## config.mk

```make
export PLATFORM = asap7
export DESIGN_NAME = cdc_mcp_src
export DESIGN_NICKNAME = d
export VERILOG_FILES = /design/src/rtl/cdc_pkg.sv /design/src/rtl/cdc_ack_sync.sv /design/src/rtl/cdc_mcp_src.sv
export SDC_FILE = /design/constraint.sdc
export NUM_CORES = 1
export LEC_CHECK = 0
export BUFFER_PORTS_ARGS = -buffer_cell BUFx2_ASAP7_75t_R
export CAP_MARGIN = 20
export CELL_PAD_IN_SITES_DETAIL_PLACEMENT = 1
export CELL_PAD_IN_SITES_GLOBAL_PLACEMENT = 2
export CORE_MARGIN = 1
export CORE_UTILIZATION = 29
export CORNER = TC
export DETAILED_ROUTE_END_ITERATION = 16
export PLACE_DENSITY_LB_ADDON = 0.1
export SLEW_MARGIN = 10
export SYNTH_ARGS = -nofsm -noshare
export SYNTH_HDL_FRONTEND = slang
export SYNTH_SLANG_ARGS = --single-unit
```

## constraint.sdc

```tcl
# times in ps, capacitances in fF
create_clock -name i_clk -period 160 [get_ports i_clk]
set_input_delay 24 -clock i_clk [delete_from_list [all_inputs] [get_ports i_clk]]
set_output_delay 24 -clock i_clk [all_outputs]
set_load 10 [all_outputs]
```

## src/rtl/cdc_pkg.sv

```systemverilog
// Shared types and parameter floors for the MCP toggle-handshake crossing.
package cdc_pkg;

  typedef enum logic [1:0] {
    IDLE     = 2'd0,
    SETTLE   = 2'd1,
    WAIT_ACK = 2'd2
  } cdc_src_state_e;

  localparam int SYNC_DEPTH_MIN = 2;
  localparam int MCP_DELAY_MIN  = 1;

endpackage

```

## src/rtl/cdc_ack_sync.sv

```systemverilog
// Flop-chain synchronizer for the returning ack toggle; SYNC_DEPTH cycles of latency.
module cdc_ack_sync
  import cdc_pkg::*;
#(
  parameter int SYNC_DEPTH = 2
) (
  input  logic i_clk,
  input  logic i_rst,
  input  logic i_d,
  output logic o_q
);

  logic [SYNC_DEPTH-1:0] r_chain;

  if (SYNC_DEPTH < SYNC_DEPTH_MIN) begin : g_bad_depth
    $error("cdc_ack_sync: SYNC_DEPTH must be >= %0d", SYNC_DEPTH_MIN);
  end

  always_ff @(posedge i_clk) begin
    if (i_rst) begin
      r_chain <= '0;
    end else begin
      r_chain <= {r_chain[SYNC_DEPTH-2:0], i_d};
    end
  end

  assign o_q = r_chain[SYNC_DEPTH-1];

endmodule

```

## src/rtl/cdc_mcp_src.sv

```systemverilog
// Source side of a toggle req/ack multi-cycle-path crossing: holds the word, flips req after
// MCP_DELAY cycles, completes when the synchronized ack matches; s_ready low while a word is in flight.
module cdc_mcp_src
  import cdc_pkg::*;
#(
  parameter int DATA_WIDTH = 8,
  parameter int SYNC_DEPTH = 2,
  parameter int MCP_DELAY  = 2
) (
  input  logic                  i_clk,
  input  logic                  i_rst,
  input  logic                  i_s_valid,
  output logic                  o_s_ready,
  input  logic [DATA_WIDTH-1:0] i_s_data,
  output logic [DATA_WIDTH-1:0] o_mcp_data,
  output logic                  o_mcp_req,
  input  logic                  i_mcp_ack,
  output logic                  o_busy,
  output logic                  o_done,
  output logic                  o_proto_err
);

  localparam int                 CNT_W    = $clog2(MCP_DELAY + 1);
  localparam logic [CNT_W-1:0]   CNT_LAST = CNT_W'(MCP_DELAY - 1);

  if (MCP_DELAY < MCP_DELAY_MIN) begin : g_bad_delay
    $error("cdc_mcp_src: MCP_DELAY must be >= %0d", MCP_DELAY_MIN);
  end

  cdc_src_state_e        r_state, w_state_nxt;
  logic [CNT_W-1:0]      r_cnt, w_cnt_nxt;
  logic [DATA_WIDTH-1:0] r_mcp_data, w_mcp_data_nxt;
  logic                  r_mcp_req, w_mcp_req_nxt;
  logic                  r_done, w_done_nxt;
  logic                  r_proto_err;
  logic                  r_ack_d;
  logic                  w_ack_s;
  logic                  w_ack_edge;

  cdc_ack_sync #(
    .SYNC_DEPTH(SYNC_DEPTH)
  ) u_ack_sync (
    .i_clk(i_clk),
    .i_rst(i_rst),
    .i_d  (i_mcp_ack),
    .o_q  (w_ack_s)
  );

  assign w_ack_edge = w_ack_s ^ r_ack_d;

  always_comb begin
    w_state_nxt    = r_state;
    w_cnt_nxt      = r_cnt;
    w_mcp_data_nxt = r_mcp_data;
    w_mcp_req_nxt  = r_mcp_req;
    w_done_nxt     = 1'b0;
    case (r_state)
      IDLE: begin
        if (i_s_valid) begin
          w_mcp_data_nxt = i_s_data;
          w_cnt_nxt      = '0;
          w_state_nxt    = SETTLE;
        end
      end
      SETTLE: begin
        if (r_cnt == CNT_LAST) begin
          w_mcp_req_nxt = ~r_mcp_req;
          w_state_nxt   = WAIT_ACK;
        end else begin
          w_cnt_nxt = r_cnt + 1'b1;
        end
      end
      WAIT_ACK: begin
        if (w_ack_s == r_mcp_req) begin
          w_done_nxt  = 1'b1;
          w_state_nxt = IDLE;
        end
      end
      default: w_state_nxt = IDLE;
    endcase
  end

  always_ff @(posedge i_clk) begin
    if (i_rst) begin
      r_state     <= IDLE;
      r_cnt       <= '0;
      r_mcp_data  <= '0;
      r_mcp_req   <= 1'b0;
      r_done      <= 1'b0;
      r_proto_err <= 1'b0;
      r_ack_d     <= 1'b0;
    end else begin
      r_state     <= w_state_nxt;
      r_cnt       <= w_cnt_nxt;
      r_mcp_data  <= w_mcp_data_nxt;
      r_mcp_req   <= w_mcp_req_nxt;
      r_done      <= w_done_nxt;
      r_ack_d     <= w_ack_s;
      // An ack edge is only legitimate while a request is outstanding.
      r_proto_err <= w_ack_edge && (r_state != WAIT_ACK);
    end
  end

  assign o_s_ready   = (r_state == IDLE) && !i_rst;
  assign o_busy      = (r_state != IDLE);
  assign o_mcp_data  = r_mcp_data;
  assign o_mcp_req   = r_mcp_req;
  assign o_done      = r_done;
  assign o_proto_err = r_proto_err;

endmodule
```

==> results of run 1 <==
final cells by class:
cell class / instances / share of cell area (%)
clock buffer: 4 / 1.90
inverter: 15 / 4.04
multi-input combinational: 43 / 28.5
sequential: 18 / 29.7
tap: 44 / 7.26
timing repair buffer: 48 / 28.5
layer usage:
layer  up-vias  track usage (%)
M5           0             2.38
M3          37             9.58
M6           0                0
M1         351                -
M2         437             10.2
M7           -                0
M4          15             1.84
state kept, by name (all words and copies together) (netlist names):
| name | count |
|---|---|
| o_mcp_req | 1 |
| o_proto_err | 1 |
| r_cnt | 2 |
| r_ack_d | 1 |
| o_done | 1 |
| o_mcp_data | 8 |
| u_ack_sync.r_chain | 2 |
| r_state | 2 |
power breakdown:
| group | total [W] | switching [W] | leakage, nW | internal (W) |
|---|---|---|---|---|
| combinational | 0.000111 | 0.0000591 | 13.4 | 0.0000516 |
| clock | 0.0000724 | 0.0000417 | 0.341 | 0.0000308 |
| sequential | 0.000148 | 0.00000525 | 4.04 | 0.000143 |
critical path, delay by kind of cell (launching register included):
family	cells	cell delay, ps
flip-flops	1	58
buffers and inverters	3	71
AND/OR/NAND/NOR	1	19
AO/OA/AOI/OAI	2	53
placed cells by master, fill, tap and decap left out, drive strengths merged, types with 2 or more instances in the layout:
master and instances:
INV 15, AOI211 2, NOR2 6, OA211 9, NAND2 10, AND4 2
DFFHQN 18, NAND3 2, AND2 3, AO21 3, BUF 52
worst max-delay path by stage:
stage                         end  slack (ps)  cells past startpoint        from
global route            o_s_ready         -49                      4  r_state[1]
finish                   r_cnt[0]         -41                      6  r_state[1]
global placement    o_mcp_data[0]         -19                      3  r_state[1]
detailed placement  o_mcp_data[0]         -20                      3  r_state[1]
CTS                     o_s_ready         -43                      4  r_state[1]
floorplan           o_mcp_data[2]         -19                      5  r_state[1]
metrics by stage:
stage / TNS, ps / std cells / hold slack, ps
2_1_floorplan: -157 / 80 / 30.0
3_3_place_gp: -159 / 151 / 46.8
3_5_place_dp: -174 / 151 / 47.0
4_1_cts: -560 / 170 / 4.13
5_1_grt: -777 / 172 / 0.931
6_report: -610 / 172 / 4.49
cell families (layout without fill, tap and decap cells):
kind of cell           Yosys count  count (layout)  share of synthesized area [%]
buffers and inverters           20              67                           12.0
XOR/XNOR                         2               2                           2.87
AND/OR/NAND/NOR                 23              24                           20.1
AO/OA/AOI/OAI                   17              17                           18.0
flip-flops                      18              18                           47.0
timing repair:
action | in CTS | in global routing
endpoints found under the setup margin | 22 | 28
pin swaps | 1 | 1
setup buffers | 13 | 2
hold endpoints to repair | 1 | 0
resized for setup | 41 | 5
hold buffers | 1 | 0
gates cloned | 1 | 0
==> metrics.txt, run 1 <==
# TYPE chip_impl_metric gauge
chip_impl_metric{name="antenna-diode-count",unit=""} 0
chip_impl_metric{name="number_of_buffers_created_by_cts",unit=""} 3
chip_impl_metric{name="port_buffers",unit=""} 24
chip_impl_metric{name="area_growth",unit="%"} 58.2
chip_impl_metric{name="totalWireLength",unit="um"} 236
chip_impl_metric{name="dpl-instance-area",unit="um^2"} 14.5
chip_impl_metric{name="area.sequential",unit="um^2"} 5.25
chip_impl_metric{name="drt_drc_violations_left",unit=""} 0
chip_impl_metric{name="grt_pass1_wl",unit="um"} 407
chip_impl_info{name="reg_to_reg_critical_path_startpoint",value="r_state[1]"} 1
chip_impl_info{name="violations",value="negative setup slack"} 1
chip_impl_metric{name="slew_at_the_pin_closest_to_its_max_slew_limit",unit="ps"} 53.0
chip_impl_info{name="clock_tree.root_cell",value="BUFx2_ASAP7_75t_R"} 1
chip_impl_metric{name="final_core_utilization",unit="%"} 48.3
chip_impl_info{name="tritoncts_clock_tree",value="done"} 1
chip_impl_metric{name="ys.warnings.count",unit=""} 1
chip_impl_metric{name="clk_pin_slew",unit="ps"} 32
chip_impl_metric{name="yosysTopAreaCellShare",unit="%"} 47.0
chip_impl_metric{name="power.leakage",unit="nW"} 17.8
chip_impl_metric{name="overflow_left_after_global_routing",unit=""} 0
chip_impl_metric{name="final_area",unit="um^2"} 17.7
chip_impl_metric{name="r2r.worst_path.cells",unit=""} 6
chip_impl_metric{name="num_rows",unit=""} 22
chip_impl_metric{name="finalPower",unit="W"} 0.000331
chip_impl_metric{name="cp_slowest_stage_delay",unit="ps"} 58
chip_impl_metric{name="grt_use_total",unit="%"} 4.88
chip_impl_metric{name="dpl_worst_slack",unit="ps"} -20.5
chip_impl_metric{name="cp_data_required_time",unit="ps"} 207
chip_impl_info{name="synthTopCellsByCount",value="DFFHQNx1_ASAP7_75t_R, INVx1_ASAP7_75t_R, NAND2x1_ASAP7_75t_R"} 1
chip_impl_metric{name="fillerInstances",unit=""} 264
chip_impl_metric{name="initial_utilization",unit="%"} 30.5
chip_impl_metric{name="syn-mean-instance-area",unit="um^2"} 0.140
chip_impl_metric{name="synth_sequential_area_ratio",unit="%"} 47.0
chip_impl_metric{name="grt_max_degree",unit=""} 11
chip_impl_metric{name="synth.cell_area",unit="um^2"} 11.2
chip_impl_metric{name="nNetsFinal",unit=""} 141
chip_impl_metric{name="finalSetupViolCount",unit=""} 27
chip_impl_metric{name="slew_violations",unit=""} 0
chip_impl_info{name="yosysTopAreaCell",value="DFFHQNx1_ASAP7_75t_R"} 1
chip_impl_info{name="min-delay-path-class",value="in -> reg"} 1
chip_impl_info{name="rsz_0062_raised_after_global_routing",value="yes"} 1
chip_impl_info{name="synthMostInstantiatedCell",value="DFFHQNx1_ASAP7_75t_R"} 1
chip_impl_metric{name="fin_crit_sh",unit="%"} 125
chip_impl_metric{name="floorplan.die_area",unit="um^2"} 67.3
chip_impl_metric{name="worstHoldPathCells",unit=""} 2
chip_impl_info{name="status",value="complete, but fails checks"} 1
chip_impl_metric{name="wirelength_m2",unit="um"} 100
chip_impl_metric{name="timing.critical_path.arrival",unit="ps"} 247
chip_impl_info{name="critical_path.slowest_cell",value="DFFHQNx1_ASAP7_75t_R"} 1
chip_impl_metric{name="routedWlPerCell",unit="um"} 1.37
chip_impl_metric{name="power.density",unit="mW/mm^2"} 18700
chip_impl_metric{name="die_w",unit="um"} 8.21
chip_impl_info{name="timing.hold.worst_endpoint",value="o_mcp_data[0]"} 1
chip_impl_info{name="worst_hold_startpoint",value="i_s_data[0]"} 1
chip_impl_info{name="crit_chain",value="BUFx6f -> BUFx4f -> BUFx3 -> AND2x2 -> AO21x1 -> AO32x1"} 1
chip_impl_metric{name="timing_hold_violations_final",unit=""} 0
chip_impl_metric{name="post_dr_vias_cell",unit=""} 4.88
chip_impl_info{name="yosys-top-cells-area",value="DFFHQNx1_ASAP7_75t_R, OA211x2_ASAP7_75t_R, NAND2x1_ASAP7_75t_R"} 1
chip_impl_metric{name="clock_tree.htree_level_count",unit=""} 1
chip_impl_metric{name="m3_length",unit="um"} 110
chip_impl_metric{name="final_antenna_net_count",unit=""} 0
chip_impl_metric{name="worst_slew_margin_rel",unit="%"} 83.4
chip_impl_info{name="kind_of_critical_path",value="reg -> reg"} 1
chip_impl_info{name="cp-start-kind",value="flip-flop"} 1
chip_impl_metric{name="detail_route.iter0.violations",unit=""} 14
chip_impl_metric{name="first_pass_iters",unit=""} 2
chip_impl_metric{name="drv.max_cap_violation_count",unit=""} 0
chip_impl_metric{name="synth.distinct_cells",unit=""} 21
chip_impl_metric{name="m4RoutedLength",unit="um"} 13
chip_impl_info{name="critical_path.reg2reg.endpoint",value="r_cnt[0]"} 1
chip_impl_metric{name="synth_async_sr_flop_share",unit="%"} 0
chip_impl_metric{name="die_h",unit="um"} 8.21
chip_impl_metric{name="post-dp-hpwl",unit="um"} 161
chip_impl_metric{name="worst_slack",unit="ps"} -40.8
chip_impl_metric{name="clock_sink_count",unit=""} 18
chip_impl_metric{name="worst_skew_pair.late_latency",unit="ps"} 45
chip_impl_metric{name="rrSetupSlack",unit="ps"} -41
chip_impl_info{name="dr.max_layer_used",value="M5"} 1
chip_impl_metric{name="post_route_cells_drive_above_1_share",unit="%"} 57.0
chip_impl_info{name="synth_top_flop_cell",value="DFFHQNx1_ASAP7_75t_R"} 1
chip_impl_metric{name="worst_vdd_rail_ir_drop",unit="mV"} 4.07
chip_impl_metric{name="max_freq",unit="GHz"} 4.98
chip_impl_metric{name="place_congestion",unit=""} 0.478
chip_impl_metric{name="ys_ff_latch",unit=""} 18
chip_impl_metric{name="io_pins",unit=""} 25
chip_impl_info{name="crit_path_end_kind",value="flip-flop"} 1
chip_impl_metric{name="multi_input_area",unit="um^2"} 5.04
chip_impl_metric{name="grt_pass1_vias",unit=""} 931
chip_impl_metric{name="number_of_cells_produced_by_synthesis",unit=""} 80
chip_impl_metric{name="coreArea",unit="um^2"} 36.6
chip_impl_metric{name="min_period",unit="ps"} 201
chip_impl_metric{name="cts_max_path_buffers",unit=""} 2
chip_impl_metric{name="via_count",unit=""} 840
chip_impl_metric{name="final.setup_skew",unit="ps"} 3.46
chip_impl_metric{name="number_of_nets_produced_by_synthesis",unit=""} 92
chip_impl_metric{name="worst-path-max-fanout",unit=""} 7
(Power assumes the default switching activity.)
==> run 2, diff against run 1 <==
--- a/config.mk
+++ b/config.mk
@@ -5,14 +5,14 @@
 export SDC_FILE = /design/constraint.sdc
 export NUM_CORES = 1
 export LEC_CHECK = 0
-export BUFFER_PORTS_ARGS = -buffer_cell BUFx2_ASAP7_75t_R
 export CAP_MARGIN = 20
 export CELL_PAD_IN_SITES_DETAIL_PLACEMENT = 1
 export CELL_PAD_IN_SITES_GLOBAL_PLACEMENT = 2
 export CORE_MARGIN = 1
-export CORE_UTILIZATION = 29
+export CORE_UTILIZATION = 34
 export CORNER = TC
 export DETAILED_ROUTE_END_ITERATION = 16
+export DONT_BUFFER_PORTS = 1
 export PLACE_DENSITY_LB_ADDON = 0.1
 export SLEW_MARGIN = 10
 export SYNTH_ARGS = -nofsm -noshare
==> metrics.txt, run 2 (synthesized netlist as in run 1, its figures left out) <==
# TYPE chip_impl_metric gauge
chip_impl_metric{name="drt_drc_violations_left",unit=""} 0
chip_impl_metric{name="worst_slack",unit="ps"} -40.6
chip_impl_metric{name="timing.critical_path.arrival",unit="ps"} 177
chip_impl_metric{name="cts_max_path_buffers",unit=""} 2
chip_impl_metric{name="max_freq",unit="GHz"} 4.98
chip_impl_metric{name="r2r.worst_path.cells",unit=""} 5
chip_impl_metric{name="floorplan.die_area",unit="um^2"} 59.8
chip_impl_info{name="status",value="complete, but fails checks"} 1
chip_impl_metric{name="largest_register_ffs",unit=""} 8
chip_impl_info{name="clock_tree.root_cell",value="BUFx2_ASAP7_75t_R"} 1
chip_impl_info{name="crit_path_end_kind",value="output port"} 1
chip_impl_metric{name="worst_slew_margin_rel",unit="%"} 81.6
chip_impl_metric{name="fillerInstances",unit=""} 234
chip_impl_metric{name="timing_hold_violations_final",unit=""} 0
chip_impl_info{name="final_cell_mix",value="BUFx3_ASAP7_75t_R, DFFHQNx1_ASAP7_75t_R, BUFx2_ASAP7_75t_R"} 1
chip_impl_metric{name="wirelength_m2",unit="um"} 93
chip_impl_metric{name="routedWlPerCell",unit="um"} 1.48
chip_impl_metric{name="power.density",unit="mW/mm^2"} 19000
chip_impl_info{name="tritoncts_clock_tree",value="done"} 1
chip_impl_metric{name="clock_sink_count",unit=""} 18
chip_impl_metric{name="io_pins",unit=""} 25
chip_impl_metric{name="slew_violations",unit=""} 0
chip_impl_metric{name="post-dp-hpwl",unit="um"} 151
chip_impl_metric{name="post_dr_vias_cell",unit=""} 4.93
chip_impl_metric{name="grt_max_degree",unit=""} 11
chip_impl_metric{name="nNetsFinal",unit=""} 140
chip_impl_info{name="critical_path.reg2reg.endpoint",value="o_mcp_req"} 1
chip_impl_metric{name="cp_data_required_time",unit="ps"} 136
chip_impl_info{name="kind_of_critical_path",value="reg -> out"} 1
chip_impl_metric{name="final_area",unit="um^2"} 17.4
chip_impl_metric{name="overflow_left_after_global_routing",unit=""} 0
chip_impl_info{name="reg_to_reg_critical_path_startpoint",value="r_state[0]"} 1
chip_impl_metric{name="final_antenna_net_count",unit=""} 0
chip_impl_metric{name="finalSetupTns",unit="ps"} -379
chip_impl_metric{name="fin_crit_sh",unit="%"} 125
chip_impl_metric{name="coreArea",unit="um^2"} 30.6
chip_impl_metric{name="antenna-diode-count",unit=""} 0
chip_impl_info{name="end_of_the_critical_path",value="o_s_ready"} 1
chip_impl_metric{name="detail_route.iter0.violations",unit=""} 9
chip_impl_metric{name="placedCellCount",unit=""} 134
chip_impl_info{name="cp-start-kind",value="flip-flop"} 1
chip_impl_metric{name="area_growth",unit="%"} 55.5
chip_impl_metric{name="dpl-instance-area",unit="um^2"} 13.6
chip_impl_metric{name="layoutNonFillerInstCount",unit=""} 167
chip_impl_info{name="layout_commonest_cell",value="BUFx3_ASAP7_75t_R"} 1
chip_impl_metric{name="m3_length",unit="um"} 127
chip_impl_info{name="worstSetupStartpoint",value="r_state[1]"} 1
chip_impl_metric{name="m4RoutedLength",unit="um"} 16
chip_impl_metric{name="worst_skew_pair.late_latency",unit="ps"} 45
chip_impl_metric{name="dpl_worst_slack",unit="ps"} -23.9
chip_impl_metric{name="grt_pass1_vias",unit=""} 909
chip_impl_metric{name="grt_use_total",unit="%"} 5.50
chip_impl_metric{name="place_congestion",unit=""} 0.502
chip_impl_metric{name="number_of_buffers_created_by_cts",unit=""} 3
chip_impl_metric{name="clock_tree.htree_level_count",unit=""} 1
chip_impl_metric{name="via_count",unit=""} 823
chip_impl_metric{name="finalSetupViolCount",unit=""} 24
chip_impl_metric{name="totalWireLength",unit="um"} 247
chip_impl_metric{name="post_route_cells_drive_above_1_share",unit="%"} 63.8
chip_impl_metric{name="first_pass_iters",unit=""} 2
chip_impl_info{name="min-delay-path-class",value="in -> reg"} 1
chip_impl_metric{name="num_rows",unit=""} 20
chip_impl_metric{name="worst-path-max-fanout",unit=""} 2
chip_impl_metric{name="grt_pass1_wl",unit="um"} 406
chip_impl_metric{name="drv.max_cap_violation_count",unit=""} 0
chip_impl_metric{name="slew_at_the_pin_closest_to_its_max_slew_limit",unit="ps"} 59.0
chip_impl_metric{name="clk_pin_slew",unit="ps"} 32
chip_impl_info{name="violations",value="negative setup slack"} 1
chip_impl_metric{name="die_h",unit="um"} 7.73
chip_impl_metric{name="final.setup_skew",unit="ps"} 3.50
chip_impl_metric{name="rrSetupSlack",unit="ps"} -25
chip_impl_metric{name="die_w",unit="um"} 7.73
chip_impl_metric{name="initial_utilization",unit="%"} 36.5
chip_impl_info{name="rsz_0062_raised_after_global_routing",value="yes"} 1
chip_impl_metric{name="min_period",unit="ps"} 201
chip_impl_metric{name="port_buffers",unit=""} 0
chip_impl_metric{name="power.leakage",unit="nW"} 17.6
chip_impl_metric{name="worst_vdd_rail_ir_drop",unit="mV"} 10.3
==> run 2: cell count changes in the layout (fill, tap and decap cells not counted), sizes merged <==
| cell | delta |
|---|---|
| NAND3 | -1 |
==> run 2: where the power goes <==
| part | switching, W | internal (W) | leakage (nW) |
|---|---|---|---|
| logic | 0.0000582 | 0.0000498 | 13.2 |
| registers | 0.00000673 | 0.000143 | 4.04 |
| clock network | 0.0000421 | 0.0000308 | 0.341 |
| total | 0.000107 | 0.000223 | 17.6 |
==> run 2: final cells by class <==
class	count	area, um^2	area share (%)
Tap cell	40	1.17	6.72
Multi-Input combinational cell	42	5.10	29.4
Inverter	15	0.831	4.79
Clock buffer	4	0.335	1.93
Sequential cell	18	5.25	30.2
Timing Repair Buffer	48	4.68	27.0
==> run 2: metal layers <==
metal | GRT usage (%) | vias up | share of wire [%]
M6 | 0 | 0 | 0
M2 | 10.5 | 430 | 38
M1 | - | 348 | -
M7 | 0 | - | 0
M3 | 11.7 | 30 | 51
M4 | 2.94 | 15 | 6.5
M5 | 1.65 | 0 | 3.6
==> run 2: timing repair <==
| action | 4_1_cts | 5_1_grt |
|---|---|---|
| endpoints found under the setup margin | 26 | 27 |
| endpoints found under the hold margin | 16 | 0 |
| pin swaps | 6 | 7 |
| setup buffers | 13 | 3 |
| cloned | 1 | 0 |
| hold buffers | 13 | 0 |
| resized for setup | 30 | 8 |
==> run 2: worst min-delay path by stage <==
stage | from | endpoint | cells after the start
finish | i_s_valid | r_state[0] | 3
global route | i_s_valid | r_state[0] | 3
CTS | i_s_valid | r_state[0] | 3
global placement | i_rst | r_state[1] | 1
detailed placement | i_rst | r_state[1] | 1
floorplan | i_mcp_ack | u_ack_sync.r_chain[0] | 1
==> run 2: through the flow <==
step                      util [%]  total power [W]  hold slack [ps]
final                         56.7         0.000330             1.76
after detailed placement      44.4         0.000231             20.6
after global placement        44.4         0.000230             20.5
after global routing          56.7         0.000341             1.20
after CTS                     55.2         0.000327             1.79
after floorplan                  -         0.000220             30.0
==> run 2: worst max-delay path, stage by stage, from the launching register on <==
cell	delay (ps)
DFFHQNx1_ASAP7_75t_R	59
BUFx3_ASAP7_75t_R	26
NAND2x2_ASAP7_75t_R	17
NOR2x2_ASAP7_75t_R	28
==> run 3, diff against run 2 <==
--- a/config.mk
+++ b/config.mk
@@ -9,8 +9,9 @@
 export CELL_PAD_IN_SITES_DETAIL_PLACEMENT = 1
 export CELL_PAD_IN_SITES_GLOBAL_PLACEMENT = 2
 export CORE_MARGIN = 1
-export CORE_UTILIZATION = 34
+export CORE_UTILIZATION = 36
 export CORNER = TC
+export CTS_BUF_LIST = BUFx8_ASAP7_75t_R
 export DETAILED_ROUTE_END_ITERATION = 16
 export DONT_BUFFER_PORTS = 1
 export PLACE_DENSITY_LB_ADDON = 0.1
==> metrics.txt, run 3 (synthesized netlist as in run 1, its figures left out) <==
# TYPE chip_impl_metric gauge
chip_impl_metric{name="grt_pass1_vias",unit=""} 863
chip_impl_metric{name="grt.m2_usage",unit="%"} 11.2
chip_impl_info{name="clock_tree.root_cell",value="BUFx8_ASAP7_75t_R"} 1
chip_impl_metric{name="worst_slack",unit="ps"} -37.6
chip_impl_info{name="grt_busiest_layer",value="M2"} 1
chip_impl_metric{name="min_period",unit="ps"} 198
chip_impl_metric{name="drv.max_cap_violation_count",unit=""} 0
chip_impl_metric{name="area_growth",unit="%"} 53.8
chip_impl_metric{name="final_area",unit="um^2"} 17.2
chip_impl_info{name="crit_path_end_kind",value="flip-flop"} 1
chip_impl_metric{name="worst_vdd_rail_ir_drop",unit="mV"} 10.9
chip_impl_metric{name="place_congestion",unit=""} 0.498
chip_impl_metric{name="totalWireLength",unit="um"} 231
chip_impl_metric{name="die_h",unit="um"} 7.57
chip_impl_metric{name="number_of_buffers_created_by_cts",unit=""} 3
chip_impl_metric{name="final_antenna_net_count",unit=""} 0
chip_impl_metric{name="initial_utilization",unit="%"} 37.5
chip_impl_metric{name="clock_tree.htree_level_count",unit=""} 1
chip_impl_info{name="layout_commonest_cell",value="BUFx3_ASAP7_75t_R"} 1
chip_impl_metric{name="max_freq",unit="GHz"} 5.06
chip_impl_metric{name="drt_drc_violations_left",unit=""} 0
chip_impl_info{name="kind_of_critical_path",value="reg -> reg"} 1
chip_impl_metric{name="overflow_left_after_global_routing",unit=""} 0
chip_impl_info{name="tritoncts_clock_tree",value="done"} 1
chip_impl_metric{name="port_buffers",unit=""} 0
chip_impl_metric{name="worst-path-max-fanout",unit=""} 4
chip_impl_info{name="cp-start-kind",value="flip-flop"} 1
chip_impl_info{name="violations",value="negative setup slack"} 1
chip_impl_metric{name="routedWlPerCell",unit="um"} 1.42
chip_impl_metric{name="io_pins",unit=""} 25
chip_impl_metric{name="clock_sink_count",unit=""} 18
chip_impl_metric{name="fin_crit_sh",unit="%"} 123
chip_impl_metric{name="dpl_worst_slack",unit="ps"} -26.6
chip_impl_metric{name="via_count",unit=""} 857
chip_impl_metric{name="timing_hold_violations_final",unit=""} 0
chip_impl_metric{name="clk_pin_slew",unit="ps"} 14
chip_impl_metric{name="num_rows",unit=""} 20
chip_impl_info{name="rsz_0062_raised_after_global_routing",value="yes"} 1
chip_impl_metric{name="grt_use_total",unit="%"} 5.11
chip_impl_metric{name="post_dr_vias_cell",unit=""} 5.26
chip_impl_metric{name="grt_max_degree",unit=""} 11
chip_impl_metric{name="detail_route.iter0.violations",unit=""} 15
chip_impl_metric{name="cp_data_required_time",unit="ps"} 194
chip_impl_metric{name="largest_register_ffs",unit=""} 8
chip_impl_metric{name="holdWs",unit="ps"} 2.95
chip_impl_metric{name="coreArea",unit="um^2"} 29.7
chip_impl_metric{name="slew_violations",unit=""} 0
chip_impl_metric{name="finalSetupTns",unit="ps"} -470
chip_impl_metric{name="nNetsFinal",unit=""} 136
chip_impl_metric{name="worst_slew_margin_rel",unit="%"} 81.5
chip_impl_metric{name="first_pass_iters",unit=""} 3
chip_impl_metric{name="worst_skew_pair.late_latency",unit="ps"} 44
chip_impl_metric{name="power.density",unit="mW/mm^2"} 22300
chip_impl_metric{name="cts_max_path_buffers",unit=""} 2
chip_impl_metric{name="antenna-diode-count",unit=""} 0
chip_impl_info{name="final_cell_mix",value="BUFx3_ASAP7_75t_R, DFFHQNx1_ASAP7_75t_R, BUFx2_ASAP7_75t_R"} 1
chip_impl_metric{name="grtUsagem4",unit="%"} 2.49
chip_impl_metric{name="post-dp-hpwl",unit="um"} 149
chip_impl_metric{name="gr-usage-m3",unit="%"} 8.36
chip_impl_metric{name="grt_pass1_wl",unit="um"} 368
chip_impl_metric{name="power.leakage",unit="nW"} 17.3
chip_impl_metric{name="dpl-instance-area",unit="um^2"} 13.5
chip_impl_metric{name="floorplan.die_area",unit="um^2"} 57.3
chip_impl_metric{name="post_route_cells_drive_above_1_share",unit="%"} 61.8
chip_impl_info{name="status",value="complete, but fails checks"} 1
chip_impl_metric{name="final.setup_skew",unit="ps"} 1.40
chip_impl_metric{name="slew_at_the_pin_closest_to_its_max_slew_limit",unit="ps"} 59.3
chip_impl_metric{name="timing.critical_path.arrival",unit="ps"} 232
chip_impl_metric{name="die_w",unit="um"} 7.57
chip_impl_metric{name="fillerInstances",unit=""} 222
chip_impl_metric{name="finalSetupViolCount",unit=""} 21
chip_impl_info{name="min-delay-path-class",value="in -> reg"} 1
run 3: final cells by class:
| cell class | instances | area (um^2) | share of cell area (%) |
|---|---|---|---|
| clock buffers | 4 | 0.700 | 4.07 |
| inverters | 15 | 0.802 | 4.67 |
| multi-input cells | 42 | 4.93 | 28.7 |
| flip-flops and latches | 18 | 5.26 | 30.6 |
| well taps | 40 | 1.17 | 6.79 |
| repair buffers | 44 | 4.32 | 25.1 |
run 3: final timing paths:
kind | from | end | slack, ps | cells after the start
hold reg to reg | u_ack_sync.r_chain[0] | u_ack_sync.r_chain[1] | 51 | 1
hold / removal | i_rst | o_done | 3 | 2
setup / recovery | r_state[0] | o_mcp_req | -38 | 6
setup reg to reg | r_state[0] | o_mcp_req | -38 | 6
run 3: critical path, cell delays in order, from the launching register on:
cell                  delay, ps
DFFHQNx2_ASAP7_75t_R         61
BUFx3_ASAP7_75t_R            23
BUFx6f_ASAP7_75t_R           19
BUFx6f_ASAP7_75t_R           18
NOR2x2_ASAP7_75t_R           15
AND4x1_ASAP7_75t_R           33
AO21x1_ASAP7_75t_R           16
run 3: metal layers:
metal / routed length [um] / vias up / part of all wire (%)
M1: - / 340 / -
M2: 94 / 460 / 41
M3: 102 / 39 / 44
M4: 16 / 18 / 6.9
M5: 17 / 0 / 7.4
M6: 0 / 0 / 0
M7: 0 / - / 0
run 3: power breakdown:
group	internal, W	leakage (nW)	switching [W]	total [W]
registers	0.000145	4.09	0.00000652	0.000151
logic	0.0000473	12.2	0.0000561	0.000103
clock network	0.0000846	0.955	0.0000442	0.000129
run 3: repair_timing:
action	4_1_cts	5_1_grt
hold buffers	12	0
hold endpoints to repair	16	0
gates resized for setup	25	8
setup endpoints to repair	26	24
setup buffers	9	4
gates cloned	1	0
pin swaps	5	8
run 3: stage by stage:
stage	total power, W	util (%)	std cells
6_report	0.000383	57.7	163
5_1_grt	0.000394	57.7	163
4_1_cts	0.000379	55.7	159
3_5_place_dp	0.000230	45.4	133
3_3_place_gp	0.000229	45.4	133
2_1_floorplan	0.000220	-	80
